===== src/rtl/inst_fetch.sv =====
// ---------------------------------------------------------------------------
// inst_fetch
//   Instruction fetch stage that sits directly in front of the decoder.
//   It holds the PC and issues one req/ack read per instruction to
//   instruction memory. The returned word is registered behind a
//   valid/stall handshake, and ins_op/func_code are split out of it.
//   PC redirects from branch/jump/jr resolution flush wrong-path work.
//
// Parameters
//   RESET_PC     PC loaded on reset (word aligned)
//
// Ports
//   clk          in   1   clock, rising edge
//   rst_n        in   1   asynchronous active-low reset
//   imem_req     out  1   registered read request
//   imem_addr    out  32  registered request address, stable while imem_req
//   imem_ack     in   1   memory completion, imem_rdata valid same cycle
//   imem_rdata   in   32  instruction word from memory
//   redirect     in   1   one-cycle pulse, load redirect_pc
//   redirect_pc  in   32  new PC, low two bits forced to zero
//   stall        in   1   decode not ready, hold the output register
//   if_valid     out  1   if_ins/if_pc hold a live instruction
//   if_ins       out  32  fetched instruction
//   if_pc        out  32  address of if_ins
//   if_pc_plus4  out  32  if_pc + 4 (wraps), jal return address
//   ins_op       out  6   if_ins[31:26]
//   func_code    out  6   if_ins[5:0]
//   fetch_cnt    out  32  delivered-instruction count (FETCH_PERF_CNT_EN only)
//
// Configuration
//   FETCH_PERF_CNT_EN  when defined, adds the fetch_cnt port and counter.
// ---------------------------------------------------------------------------
module inst_fetch #(
  parameter logic [31:0] RESET_PC = 32'h0000_0000
) (
  input  logic        clk,
  input  logic        rst_n,
  output logic        imem_req,
  output logic [31:0] imem_addr,
  input  logic        imem_ack,
  input  logic [31:0] imem_rdata,
  input  logic        redirect,
  input  logic [31:0] redirect_pc,
  input  logic        stall,
  output logic        if_valid,
  output logic [31:0] if_ins,
  output logic [31:0] if_pc,
  output logic [31:0] if_pc_plus4,
  output logic [5:0]  ins_op,
  output logic [5:0]  func_code
`ifdef FETCH_PERF_CNT_EN
  ,
  output logic [31:0] fetch_cnt
`endif
);

  // READY: nothing outstanding.
  // BUSY:  request outstanding and its data is wanted.
  // DROP:  request outstanding but its data belongs to a flushed path.
  typedef enum logic [1:0] {
    READY = 2'd0,
    BUSY  = 2'd1,
    DROP  = 2'd2
  } state_t;

  localparam logic [31:0] RESET_PC_ALIGNED = RESET_PC & ~32'd3;

  state_t      state, state_n;
  logic [31:0] pc, pc_n;
  logic        req_n;
  logic [31:0] addr_n;
  logic        valid_n;
  logic [31:0] ins_n;
  logic [31:0] ifpc_n;
  logic [31:0] redirect_target;
  logic        slot_free;

  assign redirect_target = redirect_pc & ~32'd3;

  // A launch is allowed only when the output register will be empty by
  // the time the ack can arrive, so a delivered word never overwrites a
  // live one.
  assign slot_free = !if_valid || !stall;

  // Next-state and next-register computation. Redirect has the highest
  // priority: it suppresses a launch, discards data on a simultaneous
  // ack, and always flushes the output register.
  always_comb begin
    state_n = state;
    pc_n    = pc;
    req_n   = imem_req;
    addr_n  = imem_addr;
    valid_n = if_valid;
    ins_n   = if_ins;
    ifpc_n  = if_pc;

    if (if_valid && !stall) begin
      valid_n = 1'b0;
    end

    case (state)
      READY: begin
        if (redirect) begin
          pc_n = redirect_target;
        end else if (slot_free) begin
          req_n   = 1'b1;
          addr_n  = pc;
          state_n = BUSY;
        end
      end

      BUSY: begin
        if (imem_ack) begin
          req_n   = 1'b0;
          state_n = READY;
          if (redirect) begin
            pc_n = redirect_target;
          end else begin
            ins_n   = imem_rdata;
            ifpc_n  = imem_addr;
            valid_n = 1'b1;
            pc_n    = imem_addr + 32'd4;
          end
        end else if (redirect) begin
          pc_n    = redirect_target;
          state_n = DROP;
        end
      end

      DROP: begin
        if (redirect) begin
          pc_n = redirect_target;
        end
        if (imem_ack) begin
          req_n   = 1'b0;
          state_n = READY;
        end
      end

      default: begin
        state_n = READY;
        req_n   = 1'b0;
      end
    endcase

    if (redirect) begin
      valid_n = 1'b0;
    end
  end

  // State and datapath registers.
  always_ff @(posedge clk or negedge rst_n) begin
    if (!rst_n) begin
      state     <= READY;
      pc        <= RESET_PC_ALIGNED;
      imem_req  <= 1'b0;
      imem_addr <= 32'd0;
      if_valid  <= 1'b0;
      if_ins    <= 32'd0;
      if_pc     <= 32'd0;
    end else begin
      state     <= state_n;
      pc        <= pc_n;
      imem_req  <= req_n;
      imem_addr <= addr_n;
      if_valid  <= valid_n;
      if_ins    <= ins_n;
      if_pc     <= ifpc_n;
    end
  end

  assign if_pc_plus4 = if_pc + 32'd4;
  assign ins_op      = if_ins[31:26];
  assign func_code   = if_ins[5:0];

`ifdef FETCH_PERF_CNT_EN
  logic count_en;

  // Only words actually handed to the output register count; fetches
  // dropped by a redirect do not.
  assign count_en = (state == BUSY) && imem_ack && !redirect;

  always_ff @(posedge clk or negedge rst_n) begin
    if (!rst_n) begin
      fetch_cnt <= 32'd0;
    end else if (count_en) begin
      fetch_cnt <= fetch_cnt + 32'd1;
    end
  end
`endif

  // The request address must not move while the memory is working on it.
  a_addr_stable: assert property (@(posedge clk) disable iff (!rst_n)
    (imem_req && !imem_ack) |=> (imem_addr == $past(imem_addr)));

  // A request is outstanding exactly when the FSM is not in READY.
  a_req_state: assert property (@(posedge clk) disable iff (!rst_n)
    imem_req == (state != READY));

endmodule


===== config.mk =====
export PLATFORM = ihp-sg13g2
export DESIGN_NAME = inst_fetch
export DESIGN_NICKNAME = d
export VERILOG_FILES = /design/src/rtl/inst_fetch.sv
export SDC_FILE = /design/constraint.sdc
export NUM_CORES = 1
export LEC_CHECK = 0
export BUFFER_PORTS_ARGS = -buffer_cell sg13g2_buf_2
export CORE_UTILIZATION = 50
export CTS_BUF_LIST = sg13g2_buf_16
export DETAILED_ROUTE_END_ITERATION = 8
export PLACE_DENSITY = 0.82
export SYNTH_ARGS = -nofsm -noshare
export SYNTH_HDL_FRONTEND = slang
export SYNTH_SLANG_ARGS = --single-unit
export TNS_END_PERCENT = 50

===== constraint.sdc =====
create_clock -name clk -period 1.8 [get_ports clk]
set_input_delay 0.18 -clock clk [delete_from_list [all_inputs] [get_ports clk]]
set_output_delay 0.18 -clock clk [all_outputs]
set_load 0.01 [all_outputs]

==> impl_metrics.toml, run 1 <==
[yosys]
yosysUniqueCellTypes = 29
syn-num-nets = 647
netlist_instances = 578
ys_seq_area_share_pct = 56.1
postSynthAreaPerCell_um2 = 19.9
yosys_warnings = 1
synthesis.area_um2 = 11500
ys_ff_latch = 132

[setup_path]
cp_num_buf_inv = 3
worstPathArrival_ns = 1.62
critPathKind = "register to output port"
path_delay_family = "simple AND/OR/NAND/NOR gates"
endpoint_kind = "output port"
reg2reg_from = "imem_addr[4]"
critPathLaunchType = "register"
worstPathRequired_ns = 1.62
cp-startpoint = "if_pc[3]"
max_stage_delay_ns = 0.24
path_cells = "nand4_1, buf_1, buf_1, nor2_1, nand4_1, xnor2_1, buf_2"
critical_path.max_fanout = 4
crit_path_top_delay_cell = "nand4_1"

[worst_hold_path]
holdCritStartpoint = "imem_ack"
min_path_type = "input pin to register"

[place]
io_buffers = 208
place_hpwl_mm = 21.0
placed_cell_area_um2 = 13500
gp_congestion = 0.520

[global_route]
antenna_found_initial = 0
track_usage_pct = 10.9
metal3_usage_pct = 15.1
grt_pass1_vias = 5559
gr-total-overflow = 0
grt_pass1_wl_mm = 42.5
gr-usage-metal2_pct = 29.4
grt_busiest_layer = "Metal2"
grt_start_max_net_pins = 17
metal4_usage_pct = 0.629

[die]
start_util_pct = 51.7
rows = 39
die_y_um = 187
die-area_um2 = 34900
taps = 0
fp.dieW_um = 187
coreArea_um2 = 22300
io_pins = 211

[status]
violations = "max-fanout violations, negative setup slack"
status = "complete, but fails checks"

[sta]
slew_viol_final = 0
final-setup-viol-count = 1
worst_slew_pin_slew_ns = 0.435
hold_viol = 0
hold_slack_ns = 0.0817
fin_crit_ns = 1.80
maxSlewHeadroom_pct = 82.6
finalCritPeriodShare_pct = 100
rsz0062_at_grt = "yes"
timing.fmax_mhz = 555
drv_fanout = 1
setup_slack_ns = -0.000519
final.setup_skew_ns = 0.00696

[cells_and_area]
layout.nets = 933
final_area_um2 = 15900
area_growth_pct = 38.1
n_antenna_cell = 0
drive_gt1_share_pct = 33.0

[routing]
drtPass1Iterations = 5
ant_nets = 0
vias = 5567
drt_iter0_markers = 427
via_per_inst = 6.43
routed_wl_mm = 29.2
routedWlPerCell_um = 33.8
drc_errors = 0

[clock_network]
clk_path_buf_depth = 3
clock_latency_ns = 0.28
cts_tree = "built"
cts_buffers = 49
htreeDepth = 5
cts.sinks = 132
cts_root_buf = "buf_16"
clk_transition_reported_paths_ns = 0.02

[power]
ir_worst_vdd_uv = 8660
leakage_nw = 565
power.density_nw_per_um2 = 826

[run]
cap_violations = 0
[placed cells by master, fill, tap and decap left out, types with 21 or more instances in the layout]
cell type,n
xor2_1,26
nand2_1,40
nand3_1,23
buf_16,49
o21ai_1,52
xnor2_1,29
mux2_1,87
dfrbpq_1,127
buf_1,71
buf_2,218
a22oi_1,21
[sequential cells by signal, summed over array words and instances (netlist names)]
signal and cells:
if_pc 32, imem_addr 32, imem_req 1, if_ins 32, state 2, if_valid 1
pc 32
[layout make-up]
cell class / instances / area, µm²
Clock buffer: 49 / 2220
Clock inverter: 4 / 21.8
Fill cell: 883 / 6370
Inverter: 13 / 70.8
Multi-Input combinational cell: 376 / 4570
Sequential cell: 132 / 6480
Timing Repair Buffer: 292 / 2560
[logic make-up after synthesis]
family | Yosys count | synth area share (%)
buffers and inverters | 70 | 4.50
DFF | 132 | 56.1
xor gates and xnor gates | 55 | 6.93
muxes | 88 | 13.9
AOI/OAI and AO/OA | 92 | 7.60
and+or+nand+nor | 141 | 11.0
[timing repair]
action,CTS,global route
resized for setup,3,12
pin swaps,4,10
endpoints found under the setup margin,9,21
setup buffers,3,14
hold buffers,0,0
[path summary, 6_finish.rpt]
check	end	slack, ns	depth (start not counted)
min in group asynchronous	imem_addr[0]	0.27	2
worst max-delay path	if_pc_plus4[10]	-0.0005	7
worst min-delay path	state[1]	0.08	2
worst min register to register	pc[4]	0.30	2
max in group asynchronous	if_ins[27]	1.03	4
worst max register to register	pc[27]	0.22	6
[stage by stage]
step / setup WS, ns / total power, mW / utilization [%] / instances / TNS [ns]
final: -0.000519 / 13.2 / 71.4 / 866 / -0.000519
after global routing: -0.135 / 13.6 / 71.4 / 866 / -1.18
after CTS: 0.000159 / 13.1 / 70.7 / 853 / 0
after detailed placement: 0.210 / 7.82 / 60.5 / 797 / 0
after global placement: 0.232 / 7.73 / 60.5 / 797 / 0
after floorplan: 0.330 / 6.57 / - / 578 / 0
[cell usage after synthesis]
| cell type | number | area share, % |
|---|---|---|
| a21oi_1 | 18 | 1.4 |
| buf_2 | 10 | 0.79 |
| mux2_2 | 1 | 0.17 |
| o21ai_1 | 52 | 4.1 |
| inv_1 | 13 | 0.61 |
| or2_2 | 1 | 0.094 |
| and2_1 | 10 | 0.79 |
| nand4_1 | 16 | 1.5 |
| nor3_2 | 1 | 0.14 |
| buf_1 | 46 | 2.9 |
| a21o_1 | 1 | 0.11 |
| nor4_2 | 1 | 0.19 |
| nor2_1 | 15 | 0.94 |
| and3_1 | 6 | 0.66 |
| mux2_1 | 87 | 14 |
| or2_1 | 11 | 0.87 |
| a22oi_1 | 21 | 2.0 |
| nor4_1 | 1 | 0.094 |
| nor2b_1 | 2 | 0.16 |
| nand3b_1 | 1 | 0.11 |
| nand2_1 | 42 | 2.6 |
| nand2b_1 | 4 | 0.31 |
| nor3_1 | 4 | 0.31 |
| xor2_1 | 26 | 3.3 |
| and4_1 | 3 | 0.38 |
| dfrbpq_1 | 132 | 56 |
| buf_8 | 1 | 0.20 |
| xnor2_1 | 29 | 3.7 |
| nand3_1 | 23 | 1.8 |
[per-layer routing]
metal | wire length (µm) | up-vias | part of all wire (%)
Metal1 | - | 2678 | -
Metal2 | 16100 | 2627 | 55
Metal3 | 11300 | 260 | 39
Metal4 | 1820 | 2 | 6.2
Metal5 | 6 | - | 0.021
[power by group]
part | internal (mW) | switching [mW]
Clock | 3.94 | 1.31
Sequential | 5.03 | 0.597
Combinational | 1.18 | 1.09
No activity file was read; power rests on OpenSTA's default activity.
==> inputs of run 2 (changes only) <==
- PLACE_DENSITY: 0.82 -> not set
- PLACE_DENSITY_LB_ADDON: not set -> 0.05
==> run 2 against run 1 <==
Compared with the run above: the flow finishes with violations (max-fanout violations); first-iteration DRC count fell by 24%; via count shrank 7.4%; combinational power decreased by 3%; fmax up 4.0%; critical path type unchanged; critical endpoint is now if_pc_plus4[31].
==> impl_metrics.toml, run 2 (synthesis results as in run 1) <==
[setup_path]
reg2reg_from = "imem_addr[3]"
critPathCapture = "if_pc_plus4[31]"
cp-startpoint = "if_pc[4]"
critPathLaunchType = "register"
critical_path.max_fanout = 5
reg2reg_slack_ns = 0.29
ff2ff_path_depth = 6
rr_endpoint = "pc[16]"
endpoint_kind = "output port"
critPathKind = "register to output port"
worstPathRequired_ns = 1.62
worstPathArrival_ns = 1.55

[clock_network]
cts_root_buf = "buf_16"
clk_transition_reported_paths_ns = 0.02
clk_path_buf_depth = 3
clock_latency_ns = 0.29
cts_buffers = 49
cts_tree = "built"
htreeDepth = 5
cts.sinks = 132

[place]
post-place-cells = 796
io_buffers = 208
gp_congestion = 0.511
place_hpwl_mm = 19.7

[cells_and_area]
layout_commonest_cell = "buf_2"
drive_gt1_share_pct = 32.8
mostFrequentLayoutCells = "buf_2, dfrbpq_1, mux2_1, buf_1, o21ai_1"
final_util_pct = 71.5
layout.nets = 934
n_antenna_cell = 0
fillers = 983
area_growth_pct = 38.1
finalNonFillerCells = 867

[sta]
hold_viol = 0
worst_slew_pin_slew_ns = 0.508
finalCritPeriodShare_pct = 96.2
timing.fmax_mhz = 578
final.setup_skew_ns = 0.00706
maxSlewHeadroom_pct = 79.7
final-setup-viol-count = 0
rsz0062_at_grt = "yes"
drv_fanout = 1
fin_crit_ns = 1.73
slew_viol_final = 0
fin_tns_setup_ns = 0

[routing]
via_per_inst = 5.94
routed_wl_mm = 25.9
drc_errors = 0
ant_nets = 0
wl_metal4_um = 430
drtPass1Iterations = 4
vias = 5154
wl_metal3_mm = 12.1
routedWlPerCell_um = 29.9
drt_iter0_markers = 326
wl_metal2_mm = 13.4

[die]
die-area_um2 = 34900
die_y_um = 187
rows = 39
taps = 0
start_util_pct = 51.7
coreArea_um2 = 22300
fp.dieW_um = 187
io_pins = 211

[worst_hold_path]
hold_depth = 2
min_path_type = "input pin to register"

[power]
power.density_nw_per_um2 = 818
leakage_nw = 546
power.total_mw = 13.0
ir_worst_vdd_uv = 14500

[status]
violations = "max-fanout violations"
status = "complete, but fails checks"

[global_route]
grt_start_max_net_pins = 17
antenna_found_initial = 0
grt_pass1_wl_mm = 38.1
grt_pass1_vias = 5361
track_usage_pct = 9.70
gr-total-overflow = 0

[run]
cap_violations = 0
==> run 2: cell count changes in the layout (fill, tap and decap cells not counted), sizes merged <==
cell,change
buf,+1
==> run 2: how the worst min path moves through the flow <==
stage | from | endpoint | slack [ns]
detailed placement | pc[7] | pc[7] | 0.28
finish | imem_ack | state[1] | 0.07
global placement | pc[3] | pc[3] | 0.27
global route | imem_rdata[6] | if_ins[6] | 0.06
CTS | imem_ack | state[1] | 0.06
floorplan | pc[10] | pc[10] | 0.26
==> run 2: layout make-up <==
type / count / area [µm²] / share of cell area [%]
flip-flops and latches: 132 / 6480 / 40.7
multi-input cells: 376 / 4550 / 28.6
repair buffers: 293 / 2590 / 16.2
clock buffers: 49 / 2220 / 14.0
inverters: 13 / 70.8 / 0.444
clock inverters: 4 / 21.8 / 0.137
==> run 2: power by group <==
part,switching [mW],internal [mW]
clock,1.28,3.94
combinational,1.02,1.18
sequential,0.570,5.03
==> run 2: worst max-delay path, cell delays in order, from the launching register on <==
cell and delay (ns):
dfrbpq_2 0.19, nand4_1 0.17, nor4_2 0.19, buf_4 0.15
and4_2 0.20, nand4_1 0.13, xnor2_1 0.13, buf_2 0.10
==> run 2: routing by layer <==
layer	track usage [%]	part of all wire, %
Metal5	0	0
Metal4	0	1.7
Metal3	16.0	47
Metal2	23.5	52
==> run 2: stage by stage <==
stage          hold slack, ns  setup WS [ns]  area (µm²)
2_1_floorplan           0.262          0.330       11500
3_3_place_gp            0.271          0.241       13500
3_5_place_dp            0.277          0.224       13500
4_1_cts                0.0596        0.00234       15800
5_1_grt                0.0563        -0.0461       15900
6_report               0.0745         0.0693       15900
==> run 2: what timing repair did <==
| action | 4_1_cts | 5_1_grt |
|---|---|---|
| pin swaps | 2 | 9 |
| setup buffers | 3 | 15 |
| hold buffers | 0 | 0 |
| gates resized for setup | 5 | 4 |
| endpoints found under the setup margin | 3 | 10 |
==> inputs of run 3 (changes only) <==
- CORE_UTILIZATION: 50 -> 52
==> run 3 against run 2 <==
Compared with the run above: die area is 3.1% lower; combinational power about the same; clock power barely moved; highest routed layer unchanged; clock-buffer cell count unchanged; cell count fell by 0.69%; first-iteration DRC count down 7.4%; total power about the same; clock skew fell by 0.0024 ns; the flow still finishes with violations (max-fanout violations); routed wire length decreased by 0.41%; flip-flop and latch count unchanged; sequential share of layout area is 0.14 points higher; fmax grew 2.8%.
==> impl_metrics.toml, run 3 (synthesis results as in run 1) <==
[setup_path]
endpoint_kind = "output port"
worstPathRequired_ns = 1.62
ff2ff_path_depth = 6
path_delay_family = "simple AND/OR/NAND/NOR gates"
path_cells = "nand4_1, buf_2, nor4_2, buf_4, buf_8, nand3_1, nor2_1, xor2_1, buf_2"
crit_path_top_delay_cell = "dfrbpq_2"
max_stage_delay_ns = 0.19
critPathKind = "register to output port"
critical_path.max_fanout = 4
worstPathArrival_ns = 1.50
critPathLaunchType = "register"
critPathMostFrequentCell = "buf_2"
cp_num_buf_inv = 4
path_depth = 9
reg2reg_slack_ns = 0.27

[cells_and_area]
multi_input_area_um2 = 4550
layout_commonest_cell = "buf_2"
area_growth_pct = 37.7
mostFrequentLayoutCells = "buf_2, dfrbpq_1, mux2_1, buf_1, o21ai_1"
layout.nets = 928
finalNonFillerCells = 861
final_util_pct = 72.6
fillers = 930
drive_gt1_share_pct = 33.2
regArea_um2 = 6480
n_antenna_cell = 0

[die]
io_pins = 211
coreArea_um2 = 21900
fp.dieW_um = 184
rows = 39
taps = 0
die_y_um = 184
start_util_pct = 52.7
die-area_um2 = 33800

[global_route]
grt_pass1_vias = 5298
gr-total-overflow = 0
grt_pass1_wl_mm = 38.8
grt_start_max_net_pins = 17
antenna_found_initial = 0
track_usage_pct = 10.1

[power]
leakage_nw = 526
ir_worst_vdd_uv = 9070
power.density_nw_per_um2 = 820

[sta]
final-setup-viol-count = 0
fin_crit_ns = 1.68
final.setup_skew_ns = 0.00461
setup_slack_ns = 0.116
rsz0062_at_grt = "yes"
slew_viol_final = 0
hold_slack_ns = 0.0881
worst_slew_pin_slew_ns = 0.347
maxSlewHeadroom_pct = 86.2
drv_fanout = 1
timing.fmax_mhz = 594
hold_viol = 0
finalCritPeriodShare_pct = 93.5

[worst_hold_path]
min_path_type = "input pin to register"
hold_depth = 2

[clock_network]
clock_latency_ns = 0.28
cts.sinks = 132
htreeDepth = 5
clk_path_buf_depth = 3
clk_transition_reported_paths_ns = 0.02
cts_tree = "built"
cts_root_buf = "buf_16"
cts_buffers = 49

[routing]
vias = 5098
via_per_inst = 5.92
routed_wl_mm = 25.8
drt_iter0_markers = 302
drc_errors = 0
routedWlPerCell_um = 30.0
drtPass1Iterations = 4
ant_nets = 0

[place]
io_buffers = 208
post-place-cells = 794
gp_congestion = 0.505
place_hpwl_mm = 19.7
dpl_worst_slack_ns = 0.154

[status]
violations = "max-fanout violations"
status = "complete, but fails checks"

[run]
cap_violations = 0
==> run 3: path summary, 6_finish.rpt <==
| kind | startpoint | end |
|---|---|---|
| max | if_pc[3] | if_pc_plus4[19] |
| min reg2reg | pc[4] | pc[4] |
| max reg2reg | imem_addr[5] | pc[20] |
| min in group asynchronous | rst_n | pc[12] |
| max in group asynchronous | rst_n | if_ins[1] |
| min | imem_rdata[10] | if_ins[10] |
==> run 3: stage by stage <==
step / area (µm²) / setup TNS, ns / power [mW]
floorplan: 11500 / 0 / 6.57
global placement: 13500 / 0 / 7.73
detailed placement: 13500 / 0 / 7.78
CTS: 15700 / 0 / 13.0
global route: 15900 / -0.155 / 13.5
finish: 15900 / 0 / 13.0
==> run 3: layer usage <==
metal | part of all wire [%] | up-vias | track usage, % | wire length [µm]
Metal3 | 45 | 95 | 16.0 | 11500
Metal2 | 52 | 2331 | 25.3 | 13500
Metal5 | 0 | - | 0 | 0
Metal4 | 3.0 | 0 | 0.107 | 765
Metal1 | - | 2672 | - | -
==> run 3: area by class of cell <==
cell class | count | area share [%]
sequential | 132 | 40.8
multi-input combinational | 376 | 28.7
timing repair buffer | 287 | 15.9
clock buffer | 49 | 14.0
inverter | 13 | 0.446
clock inverter | 4 | 0.137
==> run 3: where the power goes <==
group	internal (mW)	switching, mW
combinational	1.18	1.02
sequential	5.03	0.568
clock	3.94	1.27
==> run 3: timing repair <==
action / CTS / global route
endpoints found under the setup margin: 14 / 5
resized for setup: 0 / 11
gates cloned: 0 / 0
hold buffers: 0 / 0
pin swaps: 2 / 9
setup buffers: 2 / 12
